## config.mk

```make
export PLATFORM = ihp-sg13g2
export DESIGN_NAME = fetch_queue
export DESIGN_NICKNAME = d
export VERILOG_FILES = /design/src/rtl/fetch_queue.sv
export SDC_FILE = /design/constraint.sdc
export NUM_CORES = 1
export LEC_CHECK = 0
export BUFFER_PORTS_ARGS = -buffer_cell sg13g2_buf_1
export CAP_MARGIN = 20
export CORE_ASPECT_RATIO = 1.75
export CORE_MARGIN = 20
export CORE_UTILIZATION = 40
export DETAILED_ROUTE_END_ITERATION = 10
export PLACE_DENSITY = 0.71
export SLEW_MARGIN = 20
export SYNTH_ARGS = -nofsm -noshare
export SYNTH_HDL_FRONTEND = slang
export SYNTH_SLANG_ARGS = --single-unit
```

## constraint.sdc

```tcl
create_clock -name Clk -period 4.3 [get_ports Clk]
set_input_delay 0.43 -clock Clk [delete_from_list [all_inputs] [get_ports Clk]]
set_output_delay 0.43 -clock Clk [all_outputs]
set_load 0.01 [all_outputs]
```

## src/rtl/fetch_queue.sv

```systemverilog
// Instruction fetch queue between the PC/instruction memory and decode; gates PCWrite on acceptance.
// Optional FETCH_STATS_EN adds free-running push and stall counters.
module fetch_queue #(
    parameter int DEPTH = 2,
    parameter int AW    = 1
) (
    input  logic        Clk,
    input  logic        Reset,
    input  logic [31:0] PC,
    input  logic [31:0] Instruction,
    input  logic        IDStall,
    input  logic        Flush,
    output logic        PCWrite,
    output logic [31:0] IF_Instr,
    output logic [31:0] IF_PCPlus4,
`ifdef FETCH_STATS_EN
    output logic [31:0] FetchCount,
    output logic [31:0] StallCount,
`endif
    output logic        IF_Valid
);

    typedef struct packed {
        logic [31:0] pc_plus4;
        logic [31:0] instr;
    } entry_t;

    localparam logic [AW:0] DEPTH_C = (AW+1)'(DEPTH);

    entry_t        mem_q [DEPTH];
    entry_t        mem_d [DEPTH];
    logic [AW-1:0] rd_ptr_q, rd_ptr_d;
    logic [AW-1:0] wr_ptr_q, wr_ptr_d;
    logic [AW:0]   count_q, count_d;
    logic          push, pop, if_valid;

    assign if_valid = (count_q != '0);
    assign pop      = if_valid & ~IDStall;
    // A full queue still accepts when the head leaves this cycle.
    assign push     = ~Flush & ((count_q < DEPTH_C) | pop);
    assign PCWrite  = push | Flush;

    assign IF_Valid   = if_valid;
    assign IF_Instr   = if_valid ? mem_q[rd_ptr_q].instr    : 32'h0;
    assign IF_PCPlus4 = if_valid ? mem_q[rd_ptr_q].pc_plus4 : 32'h0;

    always_comb begin
        mem_d    = mem_q;
        rd_ptr_d = rd_ptr_q;
        wr_ptr_d = wr_ptr_q;
        count_d  = count_q;
        if (Flush) begin
            rd_ptr_d = '0;
            wr_ptr_d = '0;
            count_d  = '0;
        end else begin
            if (push) begin
                mem_d[wr_ptr_q] = '{pc_plus4: PC + 32'd4, instr: Instruction};
                wr_ptr_d        = wr_ptr_q + 1'b1;
            end
            if (pop) begin
                rd_ptr_d = rd_ptr_q + 1'b1;
            end
            case ({push, pop})
                2'b10:   count_d = count_q + 1'b1;
                2'b01:   count_d = count_q - 1'b1;
                default: count_d = count_q;
            endcase
        end
    end

    always_ff @(posedge Clk or posedge Reset) begin
        if (Reset) begin
            mem_q    <= '{default: '0};
            rd_ptr_q <= '0;
            wr_ptr_q <= '0;
            count_q  <= '0;
        end else begin
            mem_q    <= mem_d;
            rd_ptr_q <= rd_ptr_d;
            wr_ptr_q <= wr_ptr_d;
            count_q  <= count_d;
        end
    end

`ifdef FETCH_STATS_EN
    logic [31:0] fetch_count_q, fetch_count_d;
    logic [31:0] stall_count_q, stall_count_d;

    // Flush deliberately leaves the statistics untouched.
    always_comb begin
        fetch_count_d = fetch_count_q;
        stall_count_d = stall_count_q;
        if (push)     fetch_count_d = fetch_count_q + 32'd1;
        if (!PCWrite) stall_count_d = stall_count_q + 32'd1;
    end

    always_ff @(posedge Clk or posedge Reset) begin
        if (Reset) begin
            fetch_count_q <= '0;
            stall_count_q <= '0;
        end else begin
            fetch_count_q <= fetch_count_d;
            stall_count_q <= stall_count_d;
        end
    end

    assign FetchCount = fetch_count_q;
    assign StallCount = stall_count_q;
`endif

endmodule
```

==> results.json, run 1 <==
{
  "synthDistinctLibCells": 25,
  "post_cts_resized": 0,
  "track_usage_pct": 7.09,
  "wire_per_inst_um": 27.0,
  "postCtsSetupRepairBufs": 0,
  "grt_pass1_wl_um": 36400,
  "status": "complete, but fails checks",
  "cp_top_family": "buffers and inverters",
  "fp.dieArea_sq_um": 45200,
  "die_y_um": 267,
  "cpPeakStageDelay_ns": 0.23,
  "fp.dieW_um": 170,
  "drc": 0,
  "max_freq_mhz": 458,
  "antenna_found_initial": 0,
  "final-max-slew-violation-count": 0,
  "cts-hold-fix-buffers": 0,
  "setup_viol": 0,
  "start_util_pct": 40.8,
  "cts_sinks": 132,
  "drv_fanout": 1,
  "leakagePower_uw": 0.990,
  "critical_path.startpoint_type": "flip-flop",
  "cts.clk_slew.worst_paths_ns": 0.02,
  "hpwl_um": 18100,
  "grt_max_degree": 17,
  "setup-tns-final_ns": 0,
  "drt-vias-per-instance": 5.85,
  "io_buffers": 133,
  "fin_nets": 927,
  "crit_fanout": 7,
  "relSlewSlack_pct": 86.1,
  "synthToLayoutAreaGrowth_pct": 22.9,
  "worst_ep_required_time_ns": 3.87,
  "clock_path_buffers": 3,
  "period_minus_slack_ns": 2.18,
  "vias": 5038,
  "endpoint_kind": "output pin",
  "finClkSkew_ns": 0.0154,
  "clkLatencyLatePin_ns": 0.37,
  "syn_area_sq_um": 11800,
  "synth_fp_nets": 707,
  "grt_overflow": 0,
  "syn_area_per_cell_sq_um": 18.4,
  "ys_ff_latch": 132,
  "cp.arrival_ns": 1.75,
  "placed_area_sq_um": 12900,
  "tightest_slew_ns": 0.349,
  "synth_seq_area_share_pct": 55.0,
  "crit_slowest_cell": "buf_1",
  "synth_cells": 639,
  "min_path_type": "primary input to flip-flop",
  "cp_num_buf_inv": 5,
  "maxCapViolations": 0,
  "ant_nets": 0,
  "violations": "max-fanout violations",
  "diodes": 0,
  "core.rowCount": 59,
  "hold_violations": 0,
  "drive_above_1_share_pct": 6.04,
  "finalWeightedCongestion": 0.529,
  "grt_pass1_vias": 5389,
  "cts-buffers-inserted": 49,
  "htree_levels": 5,
  "dr.pass1.iters": 4,
  "initialDrtViolationCount": 189,
  "drt-total-wl_um": 23200,
  "tap_cells": 0,
  "critPathKind": "flip-flop to output pin",
  "rsz0062_at_grt": "false",
  "cts_root_buf": "buf_8",
  "peakVddDrop_uv": 2180,
  "nFillCells": 1644,
  "cts_tree": "done",
  "yosys_warnings": 1,
  "final_cell_area_sq_um": 14400,
  "coreArea_sq_um": 28800,
  "crit_top_cell": "buf_1",
  "power.density_nw_per_um2": 287,
  "path_cells": "nor2_1, buf_1, buf_1, buf_1, buf_1, a21oi_1, buf_1",
  "period_share_pct": 50.8,
  "ios": 134
}
==> power breakdown <==
group | switching (uW) | internal, uW | total, uW
clock network | 455 | 1100 | 1560
registers | 89.4 | 1990 | 2080
logic | 255 | 243 | 498
==> sequential cells by signal, summed over array words and instances (netlist names) <==
register  cells
rd_ptr_q      1
count_q       2
mem_q       128
wr_ptr_q      1
==> synthesized netlist by cell type (all sizes together) <==
cell type	instances	area, sq um
a21oi	90	816
and2	2	18.1
and4	1	14.5
buf	45	383
dfrbpq	132	6470
inv	3	16.3
mux2	82	1490
nand2	100	726
nand2b	64	581
nand3	15	136
nand4	10	109
nor2	33	243
nor2b	1	9.07
nor3	4	43.5
nor4	2	32.7
o21ai	23	209
or2	1	9.07
xnor2	14	203
xor2	17	247
==> placed cells by master, fill, tap and decap left out <==
master and n:
buf_1 214, dfrbpq_1 132, nand2_1 100, a21oi_1 90, mux2_1 82, nand2b_1 64
buf_8 33, nor2_1 32, o21ai_1 23, xor2_1 17, buf_16 16, nand3_1 15
xnor2_1 14, nand4_1 10, inv_1 7, nor3_1 3, and2_1 2, nor2b_1 1
and4_1 1, nor2_2 1, nor4_1 1, nor3_2 1, nor4_2 1, or2_1 1
==> worst paths after layout <==
| kind | to | slack, ns | startpoint | depth (start not counted) |
|---|---|---|---|---|
| min | count_q[1] | 0.25 | Flush | 2 |
| min in group asynchronous | mem_q[20] | 0.40 | Reset | 2 |
| max | IF_PCPlus4[7] | 2.12 | count_q[1] | 7 |
| max in group asynchronous | mem_q[54] | 2.83 | Reset | 7 |
| min reg2reg | mem_q[47] | 0.28 | mem_q[47] | 2 |
| max reg2reg | mem_q[91] | 2.63 | count_q[1] | 6 |
==> metal layers <==
| layer | up-vias | global-route usage (%) | wire length (um) |
|---|---|---|---|
| Metal1 | 2706 | - | - |
| Metal2 | 2296 | 18.4 | 12900 |
| Metal3 | 36 | 10.8 | 10200 |
| Metal4 | 0 | 0 | 134 |
| Metal5 | - | 0 | 0 |
==> per-stage QoR <==
step	hold slack (ns)	cells	setup slack (ns)	power, uW	utilization [%]
2_1_floorplan	0.263	639	1.41	2420	-
3_3_place_gp	0.271	808	2.36	2580	44.9
3_5_place_dp	0.277	808	2.26	2600	44.9
4_1_cts	0.243	861	2.03	4170	50.2
5_1_grt	0.193	861	1.84	4300	50.2
6_report	0.254	861	2.12	4140	50.2
==> kinds of logic after synthesis <==
group,count (synthesis),share of synthesized area [%]
AND/OR/NAND/NOR,233,16.4
flip-flops,132,55.0
AO/OA/AOI/OAI,113,8.72
multiplexers,82,12.7
buffers and inverters,48,3.40
XOR/XNOR,31,3.83
==> cell type report <==
| type | count | area [sq um] | area share (%) |
|---|---|---|---|
| clock buffer | 49 | 1500 | 10.4 |
| clock inverter | 4 | 21.8 | 0.151 |
| inverter | 3 | 16.3 | 0.113 |
| multi-input combinational | 459 | 4880 | 33.8 |
| sequential | 132 | 6470 | 44.8 |
| timing repair buffer | 214 | 1550 | 10.8 |
Note: power is estimated with default switching activity, not from simulation.
==> run 2, diff against run 1 <==
Settings changed: PLACE_DENSITY 0.71 to 0.73.
Clock period 4.3 ns to 1.75 ns, I/O delays scaled along.
==> run 2 against run 1 <==
  * The run still ends with max-fanout violations unresolved
  * Register-to-register slack lost 2.2 ns
  * Sequential share of layout area shrank 2.0 points
  * Final area grew 4.6%
  * Count of clock-buffer cells in the layout is the same
  * Clock power grew 150%
  * Combinational power grew to 2.6 times the previous value
==> results.json, run 2 (synthesized netlist as in run 1, its figures left out) <==
{
  "die_y_um": 267,
  "cp_top_family": "buffers and inverters",
  "max_freq_mhz": 665,
  "crit_slowest_cell": "dfrbpq_1",
  "hold_start": "Flush",
  "htree_levels": 5,
  "antenna_found_initial": 0,
  "crit_top_cell": "buf_1",
  "grt_overflow": 0,
  "start_util_pct": 40.8,
  "top_register": "mem_q",
  "power.density_nw_per_um2": 679,
  "cp.arrival_ns": 1.33,
  "period_minus_slack_ns": 1.50,
  "fp.dieW_um": 170,
  "tightest_slew_ns": 0.397,
  "largest_reg_flops": 128,
  "leakagePower_uw": 0.966,
  "post_cts_resized": 0,
  "cpPeakStageDelay_ns": 0.26,
  "cts_sinks": 132,
  "ios": 134,
  "setup_ws_ns": 0.246,
  "wire_per_inst_um": 26.9,
  "drive_above_1_share_pct": 7.79,
  "totalPowerFinal_uw": 10300,
  "fin_nets": 977,
  "route.metal3.wl_um": 10500,
  "endpoint_kind": "output pin",
  "io_buffers": 133,
  "peakVddDrop_uv": 9460,
  "synthToLayoutAreaGrowth_pct": 28.6,
  "drc": 0,
  "diodes": 0,
  "hold_end": "rd_ptr_q",
  "fin_util_pct": 52.5,
  "worstReg2RegEnd": "mem_q[6]",
  "maxCapViolations": 0,
  "reg2reg_slack_ns": 0.39,
  "coreArea_sq_um": 28800,
  "hold_ws_ns": 0.0162,
  "reg_top3": "mem_q (128), count_q (2)",
  "cts_tree": "done",
  "place_ws_ns": 0.195,
  "drv_fanout": 1,
  "ant_nets": 0,
  "track_usage_pct": 7.51,
  "setup-tns-final_ns": 0,
  "cp_num_buf_inv": 4,
  "path_cells": "buf_1, buf_1, buf_1, nand2_1, a21oi_1, buf_1",
  "dr.pass1.iters": 4,
  "vias": 5279,
  "critPathKind": "flip-flop to output pin",
  "tap_cells": 0,
  "initialDrtViolationCount": 218,
  "worst_ep_required_time_ns": 1.57,
  "drt-vias-per-instance": 5.79,
  "wl_metal2_um": 13700,
  "cts-hold-fix-buffers": 19,
  "grt_max_degree": 17,
  "metal4_length_um": 250,
  "cts_root_buf": "buf_8",
  "grt_pass1_vias": 5633,
  "clkLatencyLatePin_ns": 0.38,
  "layout_commonest_cell": "buf_1",
  "status": "complete, but fails checks",
  "crit_fanout": 7,
  "fp.dieArea_sq_um": 45200,
  "critical_path.startpoint_type": "flip-flop",
  "postCtsSetupRepairBufs": 0,
  "cts.clk_slew.worst_paths_ns": 0.02,
  "drt-total-wl_um": 24500,
  "final-max-slew-violation-count": 0,
  "final_cell_mix": "buf_1, dfrbpq_1, nand2_1",
  "relSlewSlack_pct": 84.2,
  "r2r_start": "count_q[1]",
  "reg2regPathDepth": 5,
  "period_share_pct": 86.0,
  "clock_path_buffers": 3,
  "hold_violations": 0,
  "min_path_type": "primary input to flip-flop",
  "nFillCells": 1591,
  "grt_pass1_wl_um": 38500,
  "rsz0062_at_grt": "false",
  "violations": "max-fanout violations",
  "whs_path_depth": 2,
  "setup_viol": 0,
  "core.rowCount": 59,
  "finalWeightedCongestion": 0.532,
  "hpwl_um": 18600,
  "cts-buffers-inserted": 49,
  "finClkSkew_ns": 0.0164
}
-- run 2: cell type report --
type | instances | area [sq um] | area share, %
Sequential cell | 132 | 6470 | 42.8
Multi-Input combinational cell | 459 | 4880 | 32.3
Timing Repair Buffer | 264 | 2210 | 14.6
Clock buffer | 49 | 1500 | 9.96
Clock inverter | 4 | 21.8 | 0.144
Inverter | 3 | 18.1 | 0.120
-- run 2: how the worst max path moves through the flow --
stage | from | end | slack [ns] | depth (start not counted)
after global placement | PC[2] | mem_q[51] | 0.23 | 7
after detailed placement | PC[2] | mem_q[55] | 0.19 | 7
after CTS | rd_ptr_q | IF_Instr[24] | 0.19 | 5
after global routing | rd_ptr_q | IF_Instr[8] | 0.05 | 6
after floorplan | Reset | count_q[0] | 0.21 | 1
final | rd_ptr_q | IF_Instr[23] | 0.25 | 6
-- run 2: per-stage QoR --
stage | cell area [sq um] | cells
CTS | 15100 | 908
finish | 15100 | 911
global placement | 13200 | 835
floorplan | 11800 | 639
global route | 15100 | 911
detailed placement | 13200 | 836
-- run 2: worst register-to-register path: stages, from the launching register on --
cell,delay (ns)
dfrbpq_1,0.20
a21oi_1,0.10
nand2_1,0.35
buf_2,0.19
buf_1,0.21
mux2_1,0.19
-- run 2: layer usage --
layer   share of wire (%)  vias to the layer above  track usage, %
Metal1                  -                     2813               -
Metal2                 56                     2413            19.7
Metal3                 43                       53            11.2
Metal4                1.0                        0          0.0495
Metal5                  0                        -               0
-- run 2: power breakdown --
| part | internal, uW | switching, uW |
|---|---|---|
| registers | 4900 | 219 |
| clock network | 2710 | 1120 |
| logic | 658 | 649 |
==> run 3, diff against run 2 <==
Settings changed: RECOVER_POWER set to 50.
==> run 3 against run 2 <==
  * Total power hardly changed
  * Register-to-register slack lost 0.03 ns
  * Largest power group unchanged
  * Combinational power barely moved
  * Sequential share of layout area up 0.088 points
  * Clock skew down 0.00085 ns
  * Die area unchanged
  * The flow still finishes with violations (max-fanout violations)
  * Critical path depth is the same
  * Critical endpoint unchanged
  * Core utilization fell by 0.11 points
  * Wire length is essentially flat
  * Final area decreased by 0.20%
==> results.json, run 3 (synthesized netlist as in run 1, its figures left out) <==
{
  "hpwl_um": 18600,
  "fin_nets": 977,
  "largest_reg_flops": 128,
  "cts-buffers-inserted": 49,
  "wire_per_inst_um": 26.9,
  "clkLatencyLatePin_ns": 0.38,
  "hold_end": "rd_ptr_q",
  "power.density_nw_per_um2": 680,
  "stdcell_count": 911,
  "grt_overflow": 0,
  "route.metal3.wl_um": 10500,
  "grt_pass1_wl_um": 38500,
  "drv_fanout": 1,
  "place_inst": 836,
  "clockPowerShare_pct": 37.4,
  "wl_metal2_um": 13700,
  "setup-tns-final_ns": 0,
  "die_y_um": 267,
  "peakVddDrop_uv": 9440,
  "synthToLayoutAreaGrowth_pct": 28.3,
  "violations": "max-fanout violations",
  "critical_path.startpoint_type": "flip-flop",
  "finClkSkew_ns": 0.0155,
  "hold_start": "Flush",
  "rsz0062_at_grt": "false",
  "layout_commonest_cell": "buf_1",
  "cp.arrival_ns": 1.33,
  "cts_tree": "done",
  "setup_viol": 0,
  "tightest_slew_ns": 0.504,
  "status": "complete, but fails checks",
  "diodes": 0,
  "crit_fanout": 7,
  "post_cts_resized": 0,
  "worst_ep_required_time_ns": 1.57,
  "hold_ws_ns": 0.0158,
  "finalWeightedCongestion": 0.532,
  "switching_share_pct": 19.4,
  "track_usage_pct": 7.51,
  "reg_top3": "mem_q (128), count_q (2)",
  "leakagePower_uw": 0.967,
  "cts_root_buf": "buf_8",
  "intPower_uw": 8260,
  "whs_path_depth": 2,
  "antenna_found_initial": 0,
  "pwr-share-seq_pct": 49.9,
  "reg2reg_slack_ns": 0.36,
  "worstReg2RegEnd": "mem_q[120]",
  "relSlewSlack_pct": 79.9,
  "grt_pass1_vias": 5633,
  "ios": 134,
  "switchingPower_uw": 1990,
  "tap_cells": 0,
  "initialDrtViolationCount": 223,
  "dr.pass1.iters": 4,
  "final_cell_mix": "buf_1, dfrbpq_1, nand2_1",
  "drt-total-wl_um": 24500,
  "start_util_pct": 40.8,
  "core.rowCount": 59,
  "drive_above_1_share_pct": 6.70,
  "fp.dieArea_sq_um": 45200,
  "endpoint_kind": "output pin",
  "totalPowerFinal_uw": 10300,
  "ant_nets": 0,
  "top_register": "mem_q",
  "metal4_length_um": 308,
  "drt-vias-per-instance": 5.80,
  "drc": 0,
  "maxCapViolations": 0,
  "cts_sinks": 132,
  "hold_violations": 0,
  "reg2regPathDepth": 6,
  "dr.max_layer_used": "Metal4",
  "p_comb_share_pct": 12.7,
  "vias": 5281,
  "clock_path_buffers": 3,
  "nFillCells": 1598,
  "htree_levels": 5,
  "critPathKind": "flip-flop to output pin",
  "period_share_pct": 86.0,
  "cts.clk_slew.worst_paths_ns": 0.02,
  "io_buffers": 133,
  "grt_max_degree": 17,
  "coreArea_sq_um": 28800,
  "r2r_start": "count_q[1]",
  "fp.dieW_um": 170,
  "period_minus_slack_ns": 1.50,
  "final-max-slew-violation-count": 0,
  "max_freq_mhz": 665,
  "min_path_type": "primary input to flip-flop"
}
[run 3: how the worst max path moves through the flow]
stage | startpoint | end | slack [ns] | cells after the start
finish | rd_ptr_q | IF_Instr[23] | 0.25 | 6
floorplan | Reset | count_q[0] | 0.21 | 1
global placement | PC[2] | mem_q[51] | 0.23 | 7
detailed placement | PC[2] | mem_q[55] | 0.19 | 7
global route | rd_ptr_q | IF_Instr[8] | 0.05 | 6
CTS | rd_ptr_q | IF_Instr[24] | 0.19 | 5
[run 3: cell type report]
class	instances	area (sq um)	share of cell area [%]
clock inverter	4	21.8	0.144
timing repair buffer	264	2190	14.6
clock buffer	49	1500	9.98
sequential	132	6470	42.9
inverter	3	16.3	0.108
multi-input combinational	459	4870	32.3
[run 3: worst max-delay path, stage by stage (launching register included)]
cell and delay [ns]:
dfrbpq_1 0.26, buf_1 0.17, buf_1 0.12, buf_1 0.13
nand2_1 0.07, a21oi_1 0.09, buf_1 0.12
[run 3: stage by stage]
step / utilization (%) / area [sq um] / setup slack, ns
floorplan: - / 11800 / 0.213
global placement: 45.9 / 13200 / 0.229
detailed placement: 45.9 / 13200 / 0.195
CTS: 52.3 / 15100 / 0.191
global route: 52.4 / 15100 / 0.0513
finish: 52.4 / 15100 / 0.246
[run 3: what timing repair did]
| item | in CTS | in global routing |
|---|---|---|
| hold endpoints to repair | 38 | 3 |
| setup buffers | 0 | 0 |
| hold buffers | 19 | 3 |
[run 3: power by group through the flow]
stage / registers [uW] / logic [uW] / clock network (uW)
after floorplan: 5080 / 844 / 0
after detailed placement: 5140 / 1290 / 0
after CTS: 5120 / 1330 / 3870
after global placement: 5130 / 1260 / 0
final: 5120 / 1300 / 3830
after global routing: 5170 / 1470 / 4020
[run 3: layer usage]
layer,track usage (%),vias up
Metal2,19.7,2405
Metal4,0.0495,0
Metal3,11.2,63
Metal1,-,2813
Metal5,0,-
